--- src/rtl/if_stage_prefetch_pkg.sv ---
// Shared defaults and the fetch-entry record for the instruction-fetch stage.
// Widths here are the defaults; instances may override them through parameters.
package if_pkg;

  localparam int unsigned ADDR_W = 32;
  localparam int unsigned DATA_W = 32;

  localparam logic [ADDR_W-1:0] RESET_PC = '0;
  localparam logic [ADDR_W-1:0] PC_STEP  = 32'd4;

  typedef struct packed {
    logic [ADDR_W-1:0] pc;
    logic [DATA_W-1:0] instr;
  } fetch_entry_t;

endpackage

--- src/rtl/if_stage_prefetch_if.sv ---
// Decoupled instruction-memory port: valid/ready request, in-order response.
// master = fetch stage, slave = memory.
interface if_stage_prefetch_if #(
  parameter int unsigned ADDR_W = if_pkg::ADDR_W,
  parameter int unsigned DATA_W = if_pkg::DATA_W
);

  logic              req_valid;
  logic              req_ready;
  logic [ADDR_W-1:0] req_addr;
  logic              rsp_valid;
  logic [DATA_W-1:0] rsp_data;

  modport master (
    output req_valid, req_addr,
    input  req_ready, rsp_valid, rsp_data
  );

  modport slave (
    input  req_valid, req_addr,
    output req_ready, rsp_valid, rsp_data
  );

endinterface

--- src/rtl/if_stage_prefetch_fifo.sv ---
// Synchronous FIFO with flush, used both for in-flight request PCs and for the
// prefetch queue of {pc, instr} entries. Flush wins over push and pop.
module if_prefetch_fifo
  import if_pkg::*;
#(
  parameter type         entry_t = fetch_entry_t,
  parameter int unsigned DEPTH   = 4
) (
  input  logic                   clk,
  input  logic                   rst,
  input  logic                   flush,
  input  logic                   push,
  input  entry_t                 push_data,
  input  logic                   pop,
  output entry_t                 head,
  output logic [$clog2(DEPTH):0] count
);

  localparam int unsigned PW = $clog2(DEPTH);
  localparam logic [PW:0] FULL = (PW+1)'(DEPTH);

  entry_t        mem [DEPTH];
  logic [PW-1:0] wr_ptr, rd_ptr;
  logic          do_push, do_pop;

  assign do_pop  = pop && (count != '0);
  assign do_push = push && ((count != FULL) || do_pop);
  assign head    = mem[rd_ptr];

  // NOTE: state registers use non-blocking assignments so every flop samples pre-edge values.
  always_ff @(posedge clk or negedge rst) begin
    if (!rst) begin
      wr_ptr <= '0;
      rd_ptr <= '0;
      count  <= '0;
    end else if (flush) begin
      wr_ptr <= '0;
      rd_ptr <= '0;
      count  <= '0;
    end else begin
      if (do_push) wr_ptr <= wr_ptr + PW'(1);
      if (do_pop)  rd_ptr <= rd_ptr + PW'(1);
      if (do_push && !do_pop)      count <= count + (PW+1)'(1);
      else if (do_pop && !do_push) count <= count - (PW+1)'(1);
    end
  end

  // NOTE: storage is deliberately not reset; validity comes only from the pointers and count.
  always_ff @(posedge clk) begin
    if (do_push && !flush) mem[wr_ptr] <= push_data;
  end

endmodule

--- src/rtl/if_stage_prefetch.sv ---
// Instruction-fetch stage: credit-limited sequential requests, in-order responses
// tagged with their PCs, prefetch queue to ID, flush and stale-response drop on branch.
module if_stage_prefetch #(
  parameter int unsigned       ADDR_W   = if_pkg::ADDR_W,
  parameter int unsigned       DATA_W   = if_pkg::DATA_W,
  parameter int unsigned       DEPTH    = 4,
  parameter logic [ADDR_W-1:0] PC_STEP  = ADDR_W'(if_pkg::PC_STEP),
  parameter logic [ADDR_W-1:0] RESET_PC = ADDR_W'(if_pkg::RESET_PC)
) (
  input  logic                       clk,
  input  logic                       rst,
  input  logic                       freeze,
  input  logic                       branch_taken,
  input  logic [ADDR_W-1:0]          branch_address,
  if_stage_prefetch_if.master        imem,
  output logic                       out_valid,
  output logic [ADDR_W-1:0]          out_pc,
  output logic [DATA_W-1:0]          out_instruction
);

  localparam int unsigned CW      = $clog2(DEPTH) + 1;
  localparam logic [CW:0] CREDITS = (CW+1)'(DEPTH);

  // Same layout as if_pkg::fetch_entry_t, sized by this instance's widths.
  typedef struct packed {
    logic [ADDR_W-1:0] pc;
    logic [DATA_W-1:0] instr;
  } entry_t;

  logic [ADDR_W-1:0] fetch_pc, pc_head;
  logic [CW-1:0]     outstanding, outstanding_next;
  logic [CW-1:0]     drop, drop_next;
  logic [CW-1:0]     q_count, pc_count;
  logic              live;
  logic              accept, rsp_live, rsp_keep, pop;
  entry_t            q_head, q_push_data;

  // live holds requests off until the first edge after reset release.
  assign imem.req_valid = live && !branch_taken
                       && (({1'b0, q_count} + {1'b0, outstanding}) < CREDITS);
  assign imem.req_addr  = fetch_pc;

  assign accept   = imem.req_valid && imem.req_ready;
  assign rsp_live = imem.rsp_valid && (outstanding != '0);
  assign rsp_keep = rsp_live && (drop == '0) && !branch_taken;

  assign out_valid       = (q_count != '0);
  assign pop             = out_valid && !freeze && !branch_taken;
  assign out_pc          = out_valid ? q_head.pc : '0;
  assign out_instruction = out_valid ? q_head.instr : '0;
  assign q_push_data     = '{pc: pc_head, instr: imem.rsp_data};

  // NOTE: every always_comb output gets a default first, so no path can infer a latch.
  always_comb begin
    outstanding_next = outstanding;
    drop_next        = drop;
    if (accept)   outstanding_next = outstanding_next + CW'(1);
    if (rsp_live) outstanding_next = outstanding_next - CW'(1);
    if (branch_taken)               drop_next = outstanding - (rsp_live ? CW'(1) : '0);
    else if (rsp_live && drop != '0) drop_next = drop - CW'(1);
  end

  always_ff @(posedge clk or negedge rst) begin
    if (!rst) begin
      fetch_pc    <= RESET_PC;
      outstanding <= '0;
      drop        <= '0;
      live        <= 1'b0;
    end else begin
      live        <= 1'b1;
      outstanding <= outstanding_next;
      drop        <= drop_next;
      if (branch_taken) fetch_pc <= branch_address;
      else if (accept)  fetch_pc <= fetch_pc + PC_STEP;
    end
  end

  if_prefetch_fifo #(.entry_t(logic [ADDR_W-1:0]), .DEPTH(DEPTH)) u_pc_fifo (
    .clk       (clk),
    .rst       (rst),
    .flush     (branch_taken),
    .push      (accept),
    .push_data (fetch_pc),
    .pop       (rsp_keep),
    .head      (pc_head),
    .count     (pc_count)
  );

  if_prefetch_fifo #(.entry_t(entry_t), .DEPTH(DEPTH)) u_queue (
    .clk       (clk),
    .rst       (rst),
    .flush     (branch_taken),
    .push      (rsp_keep),
    .push_data (q_push_data),
    .pop       (pop),
    .head      (q_head),
    .count     (q_count)
  );

  // Every live request is either tagged in the PC FIFO or scheduled to be dropped.
  a_credit_balance: assert property (@(posedge clk) disable iff (!rst)
    ({1'b0, pc_count} + {1'b0, drop}) == {1'b0, outstanding});
  a_drop_bounded: assert property (@(posedge clk) disable iff (!rst) drop <= outstanding);
  a_no_stale_rsp: assert property (@(posedge clk) disable iff (!rst)
    imem.rsp_valid |-> (outstanding != '0))
    else $error("stale imem response ignored (nothing outstanding)");

endmodule
--- src/flat_wrapper.sv ---
// flat-port wrapper written by rule: the top's interface ports become plain ports
module if_stage_prefetch_flat 
#(
  parameter int unsigned       ADDR_W   = if_pkg::ADDR_W,
  parameter int unsigned       DATA_W   = if_pkg::DATA_W,
  parameter int unsigned       DEPTH    = 4,
  parameter logic [ADDR_W-1:0] PC_STEP  = ADDR_W'(if_pkg::PC_STEP),
  parameter logic [ADDR_W-1:0] RESET_PC = ADDR_W'(if_pkg::RESET_PC)
)
  (clk, rst, freeze, branch_taken, branch_address, out_valid, out_pc, out_instruction, imem_req_valid, imem_req_addr, imem_req_ready, imem_rsp_valid, imem_rsp_data);
  if_stage_prefetch_if #(.ADDR_W(ADDR_W), .DATA_W(DATA_W)) imem_i ();
  input  logic clk;
  input  logic rst;
  input  logic freeze;
  input  logic branch_taken;
  input  logic [ADDR_W-1:0] branch_address;
  output logic out_valid;
  output logic [ADDR_W-1:0] out_pc;
  output logic [DATA_W-1:0] out_instruction;
  output wire logic [$bits(imem_i.req_valid)-1:0] imem_req_valid;
  output wire logic [$bits(imem_i.req_addr)-1:0] imem_req_addr;
  input wire logic [$bits(imem_i.req_ready)-1:0] imem_req_ready;
  input wire logic [$bits(imem_i.rsp_valid)-1:0] imem_rsp_valid;
  input wire logic [$bits(imem_i.rsp_data)-1:0] imem_rsp_data;
  assign imem_req_valid = imem_i.req_valid;
  assign imem_req_addr = imem_i.req_addr;
  assign imem_i.req_ready = imem_req_ready;
  assign imem_i.rsp_valid = imem_rsp_valid;
  assign imem_i.rsp_data = imem_rsp_data;
  if_stage_prefetch #(.ADDR_W(ADDR_W), .DATA_W(DATA_W), .DEPTH(DEPTH), .PC_STEP(PC_STEP), .RESET_PC(RESET_PC)) u_core (.clk(clk), .rst(rst), .freeze(freeze), .branch_taken(branch_taken), .branch_address(branch_address), .imem(imem_i), .out_valid(out_valid), .out_pc(out_pc), .out_instruction(out_instruction));
endmodule
--- config.mk ---
export PLATFORM = ihp-sg13g2
export DESIGN_NAME = if_stage_prefetch_flat
export DESIGN_NICKNAME = d
export VERILOG_FILES = /design/src/rtl/if_stage_prefetch_pkg.sv /design/src/rtl/if_stage_prefetch_if.sv /design/src/rtl/if_stage_prefetch_fifo.sv /design/src/rtl/if_stage_prefetch.sv /design/src/flat_wrapper.sv
export SDC_FILE = /design/constraint.sdc
export NUM_CORES = 1
export LEC_CHECK = 0
export ABC_AREA = 1
export CAP_MARGIN = 25
export CORE_ASPECT_RATIO = 0.5
export CORE_MARGIN = 25
export CORE_UTILIZATION = 50
export CTS_BUF_LIST = sg13g2_buf_4 sg13g2_buf_8
export DETAILED_ROUTE_END_ITERATION = 10
export DONT_BUFFER_PORTS = 1
export GPL_TIMING_DRIVEN = 0
export PLACE_DENSITY = 0.67
export SETUP_SLACK_MARGIN = 0.4
export SYNTH_ARGS = -nofsm -noshare
export SYNTH_HDL_FRONTEND = slang
export SYNTH_SLANG_ARGS = --single-unit
export TNS_END_PERCENT = 1
--- constraint.sdc ---
create_clock -name clk -period 6.51 [get_ports clk]
set_input_delay 1.953 -clock clk [delete_from_list [all_inputs] [get_ports clk]]
set_output_delay 1.953 -clock clk [all_outputs]
set_load 0.02 [all_outputs]
==> flow_summary.json, run 1 <==
{
  "routedWlPerCell_um": 30.15,
  "place_hpwl_mm": 68.62,
  "crit_type": "input port to output pin",
  "drt_iter0_drc": 971,
  "comb_power_share": 0.231,
  "powerDensity_nw_per_um2": 177.3,
  "start_kind": "input port",
  "syn_avg_cell_area_um2": 16.17,
  "ys_seq_area_frac": 0.5719,
  "cts_tree": "done",
  "switching_power_w": 0.002081,
  "routabilityCongestion": 0.5000,
  "finalMaxSlewViolations": 0,
  "drv_cap": 0,
  "cts_setup_buffers": 0,
  "critPathMaxFanout": 5,
  "finalHoldViolations": 0,
  "dieArea_um2": 106400,
  "p_int_w": 0.005527,
  "setup-violations-final": 0,
  "drt-pass1-iter-count": 5,
  "n_antenna_cell": 0,
  "routed_via_density": 5.876,
  "setup_ws_ps": 2040,
  "period_share": 0.6866,
  "hp-class": "flip-flop to flip-flop",
  "grt_pass1_wl_mm": 130.8,
  "clk_pin_slew_ps": 30,
  "drv_fanout": 0,
  "layout_commonest_cell": "dfrbpq_1",
  "dp_slack_ps": 2026,
  "wl_mm": 88.10,
  "whs_ps": 285.6,
  "ys_warn_count": 1,
  "slew_headroom": 0.8173,
  "postCtsResizedCells": 0,
  "fmax_ghz": 0.2237,
  "io_pins": 168,
  "rows": 50,
  "nWellTaps": 0,
  "globalRoute.totalOverflow": 0,
  "grt_usage": 0.1054,
  "ant_nets": 0,
  "crit_arrival_ps": 2520,
  "ff_latch_area_um2": 21410,
  "required_ps": 4560,
  "wl_metal3_mm": 39.74,
  "fin_tns_setup_ps": 0,
  "fin_skew_ps": 13.98,
  "area_growth_pct": 14.65,
  "cts_buffers": 64,
  "pwr-share-clk": 0.187,
  "hold_depth": 2,
  "tightestPinTransition_ps": 458.0,
  "syn-instance-count": 2315,
  "rsz0062_at_grt": "no",
  "cts_max_level": 3,
  "n_fill_cell": 3999,
  "ir_drop_uv": 3140,
  "start_util": 0.5126,
  "end_kind": "output pin",
  "syn_area_um2": 37440,
  "cts_root_buffer": "buf_8",
  "insertion_delay_ps": 330,
  "die_y_um": 243.5,
  "cts_hold_buf": 0,
  "ff2ff_path_depth": 20,
  "sw_frac_of_total": 0.2734,
  "yosysUniqueCellTypes": 26,
  "route.metal4.wl_mm": 2.548,
  "grt_antenna_before_repair": 0,
  "sequentialPowerShare": 0.583,
  "placement.io_buffers": 0,
  "coreArea_um2": 73030,
  "grt_pass1_vias": 17740,
  "drc": 0,
  "grt_max_degree": 54,
  "fp.dieW_um": 437.0,
  "status": "finished clean",
  "cts_max_path_buffers": 3,
  "ys_ff_latch": 437,
  "multiInputGateArea_um2": 13280,
  "leakage_nw": 2060,
  "vias": 17170,
  "layout.nets": 2992,
  "wl_metal2_mm": 45.63,
  "min_period_ps": 4470,
  "layout_common_cells": "437 x dfrbpq_1, 390 x o21ai_1, 385 x tiehi",
  "drive_above_1_share": 0.03080,
  "cts_num_sinks": 437
}
[sequential cells by signal, summed over array words and instances (netlist names), 2 cells and up]
signal,flops
u_core.u_queue.mem,256
u_core.u_pc_fifo.mem,128
u_core.imem.req_addr,32
u_core.drop,3
u_core.outstanding,3
u_core.u_pc_fifo.count,3
u_core.u_queue.count,3
u_core.u_pc_fifo.rd_ptr,2
u_core.u_pc_fifo.wr_ptr,2
u_core.u_queue.rd_ptr,2
u_core.u_queue.wr_ptr,2
[synthesized netlist by cell type, drive strengths merged]
library cell / count / area share
a21o: 1 / 0.00034
a21oi: 305 / 0.074
a221oi: 2 / 0.00078
a22oi: 56 / 0.016
and3: 1 / 0.00034
buf: 217 / 0.044
dfrbpq: 437 / 0.57
inv: 196 / 0.029
mux2: 64 / 0.031
nand2: 380 / 0.074
nand2b: 70 / 0.017
nand3: 65 / 0.016
nand3b: 1 / 0.00034
nand4: 6 / 0.0017
nor2: 89 / 0.017
nor2b: 2 / 0.00048
nor3: 15 / 0.0046
o21ai: 390 / 0.095
tiehi: 1 / 0.00019
xnor2: 13 / 0.0050
xor2: 4 / 0.0016
[per-stage QoR]
stage               instance area [µm²]  power (W)  instances  utilization
floorplan                         40230   0.005581       2699            -
CTS                               42920   0.007641       2922       0.5877
global placement                  40230   0.006100       2699       0.5508
detailed placement                41360   0.006240       2856       0.5664
finish                            42920   0.007611       2922       0.5877
global route                      42920   0.007955       2922       0.5877
[final timing paths]
check                                            end                      start  slack (ps)
setup reg to reg            u_core.imem.req_addr[31]    u_core.imem.req_addr[2]        3790
setup / recovery                      imem_req_valid               branch_taken        2040
hold / removal             u_core.u_queue.mem[0][25]  u_core.u_queue.mem[0][25]         290
min in group asynchronous    u_core.imem.req_addr[0]                        rst        1740
hold reg to reg            u_core.u_queue.mem[0][25]  u_core.u_queue.mem[0][25]         290
max in group asynchronous   u_core.imem.req_addr[31]                        rst        4700
[worst max-delay path, stage by stage]
cell and delay [ps]:
buf_1 100, inv_1 60, nand4_1 80, a221oi_1 320
[metal layers]
metal	part of all wire	GRT usage	up-vias
Metal3	0.45	0.1748	375
Metal2	0.52	0.2531	7945
Metal1	-	-	8845
Metal5	0.0021	0.0004772	-
Metal4	0.029	0.001477	6
[cells by family after synthesis]
logic type                after synthesis  synth area share
AOI/OAI and AO/OA                     754            0.1858
xor gates and xnor gates               17          0.006591
buffers and inverters                 413           0.07323
DFF                                   437            0.5719
muxes                                  64           0.03102
other                                   1         0.0001939
and+or+nand+nor                       629            0.1313
[power by group through the flow]
stage          combinational, W  sequential (W)  clock [W]
2_1_floorplan           0.00116         0.00442          0
3_3_place_gp            0.00164         0.00446          0
3_5_place_dp            0.00177         0.00447          0
4_1_cts                 0.00178         0.00443    0.00143
5_1_grt                 0.00196         0.00447    0.00153
6_report                0.00176         0.00443    0.00142
[layout make-up]
type	instances	share of cell area
Buffer	217	0.03859
Clock buffer	66	0.03627
Inverter	196	0.02528
Multi-Input combinational cell	1464	0.3094
Sequential cell	437	0.4988
Tie cell	385	0.06510
Timing Repair Buffer	157	0.02655
Note: power is estimated with default switching activity, not from simulation.
==> inputs of run 2 (changes only) <==
Clock period 6.51 ns to 4.45 ns, I/O delays scaled along.
==> run 2 against run 1 <==
Register-to-register slack got worse by 2100 ps; final cell count unchanged; via count increased by 0.30%; clock power increased by 46%; die area unchanged; combinational power increased by 46%; first-iteration DRC count increased by 1.3%; critical path depth increased by 7; sequential power increased by 47%; clock skew decreased by 0.66 ps; cell area about the same; worst setup slack got worse by 1400 ps; critical path type is now flip-flop to output pin; highest routed layer unchanged.
==> flow_summary.json, run 2 (synthesized netlist as in run 1, its figures left out) <==
{
  "grt_pass1_vias": 17740,
  "cts_num_sinks": 437,
  "grt_usage": 0.1054,
  "period_share": 0.8625,
  "path_common_cell": "buf_1",
  "crit_type": "flip-flop to output pin",
  "vias": 17220,
  "drv_cap": 0,
  "cts_tree": "done",
  "leakage_nw": 2059,
  "grt_pass1_wl_mm": 130.8,
  "cts_max_path_buffers": 3,
  "area_growth_pct": 14.66,
  "whs_ps": 285.7,
  "hp-class": "flip-flop to flip-flop",
  "required_ps": 3120,
  "place_hpwl_mm": 68.62,
  "routabilityCongestion": 0.5000,
  "clk_pin_slew_ps": 30,
  "fp.dieW_um": 437.0,
  "drive_above_1_share": 0.03114,
  "slowest_delay_ps": 250,
  "wl_metal2_mm": 45.53,
  "crit_chain": "buf_1, buf_1, inv_1, buf_1, buf_1, buf_1, buf_1, buf_1, buf_1, o21ai_1, a21oi_1",
  "cts_root_buffer": "buf_8",
  "postCtsResizedCells": 0,
  "grt_antenna_before_repair": 0,
  "dieArea_um2": 106400,
  "placement.io_buffers": 0,
  "largest_reg_flops": 256,
  "cts_max_level": 3,
  "coreArea_um2": 73030,
  "rows": 50,
  "drc": 0,
  "insertion_delay_ps": 330,
  "n_antenna_cell": 0,
  "powerDensity_nw_per_um2": 259.4,
  "critPathMaxFanout": 8,
  "min_period_ps": 3838,
  "startpoint": "u_core.u_queue.rd_ptr[0]",
  "registers.top_by_ff_count": "u_core.u_queue.mem",
  "ant_nets": 0,
  "wl_mm": 88.16,
  "layout_commonest_cell": "dfrbpq_1",
  "nWellTaps": 0,
  "layout_common_cells": "437 x dfrbpq_1, 390 x o21ai_1, 385 x tiehi",
  "r2r-start": "u_core.imem.req_addr[2]",
  "status": "finished clean",
  "fin_skew_ps": 13.33,
  "die_y_um": 243.5,
  "cts_setup_buffers": 0,
  "start_kind": "flip-flop",
  "layout.nets": 2992,
  "setup-violations-final": 0,
  "hp-start": "u_core.u_queue.mem[0][25]",
  "ir_drop_uv": 4590,
  "wl_metal3_mm": 39.90,
  "crit_arrival_ps": 2500,
  "drv_fanout": 0,
  "finalHoldViolations": 0,
  "end_kind": "output pin",
  "fin_tns_setup_ps": 0,
  "rsz0062_at_grt": "yes",
  "cts_hold_buf": 0,
  "drt-pass1-iter-count": 4,
  "globalRoute.totalOverflow": 0,
  "cpMaxStageDelayCell": "buf_1",
  "routedWlPerCell_um": 30.17,
  "fmax_ghz": 0.2605,
  "slew_headroom": 0.8173,
  "power_w": 0.01113,
  "tightestPinTransition_ps": 458.1,
  "io_pins": 168,
  "grt_max_degree": 54,
  "start_util": 0.5126,
  "cts_buffers": 64,
  "finalMaxSlewViolations": 0,
  "routed_via_density": 5.894,
  "drt_iter0_drc": 984,
  "route.metal4.wl_mm": 2.584
}
-- run 2: cell types whose count changed in the layout (fill, tap and decap cells not counted) --
cell / before / now
a21oi_2: 0 / 1
a21oi_1: 305 / 304
-- run 2: critical path: cells and delay by family (launching register included) --
family          cells  cell delay [ps]
compound gates      2              360
buf+inv             9             1640
flops               1              170
-- run 2: per-stage QoR --
| stage | cells | setup slack [ps] | area, µm² | utilization |
|---|---|---|---|---|
| CTS | 2922 | 530.4 | 42920 | 0.5877 |
| floorplan | 2699 | 1336 | 40230 | - |
| global route | 2922 | 393.2 | 42930 | 0.5878 |
| global placement | 2699 | 1016 | 40230 | 0.5508 |
| finish | 2922 | 611.8 | 42930 | 0.5878 |
| detailed placement | 2856 | 752.5 | 41360 | 0.5664 |
-- run 2: layout make-up --
type | count | area (µm²)
Inverter | 196 | 1085
Timing Repair Buffer | 157 | 1139
Tie cell | 385 | 2794
Clock buffer | 66 | 1557
Multi-Input combinational cell | 1464 | 13290
Fill cell | 3999 | 30100
Sequential cell | 437 | 21410
Buffer | 217 | 1657
-- run 2: report_power, final --
part           switching [W]  total [W]  internal, W
registers           0.000261    0.00649      0.00622
logic                0.00180    0.00257     0.000770
clock network       0.000983    0.00208      0.00109
total                0.00304     0.0111      0.00809
-- run 2: path summary, 6_finish.rpt --
check,to,cells after the start,slack (ps)
min reg2reg,u_core.u_queue.mem[0][25],2,290
min in group asynchronous,u_core.imem.req_addr[0],0,1120
max reg2reg,u_core.imem.req_addr[31],20,1730
min,u_core.u_queue.mem[0][25],2,290
max in group asynchronous,u_core.imem.req_addr[31],0,3260
max,out_pc[26],11,610
-- run 2: metal layers --
layer   global-route usage  vias up  part of all wire
Metal1                   -     8844                 -
Metal5           0.0004772        -            0.0017
Metal4            0.001477        4             0.029
Metal3              0.1748      393              0.45
Metal2              0.2531     7981              0.52
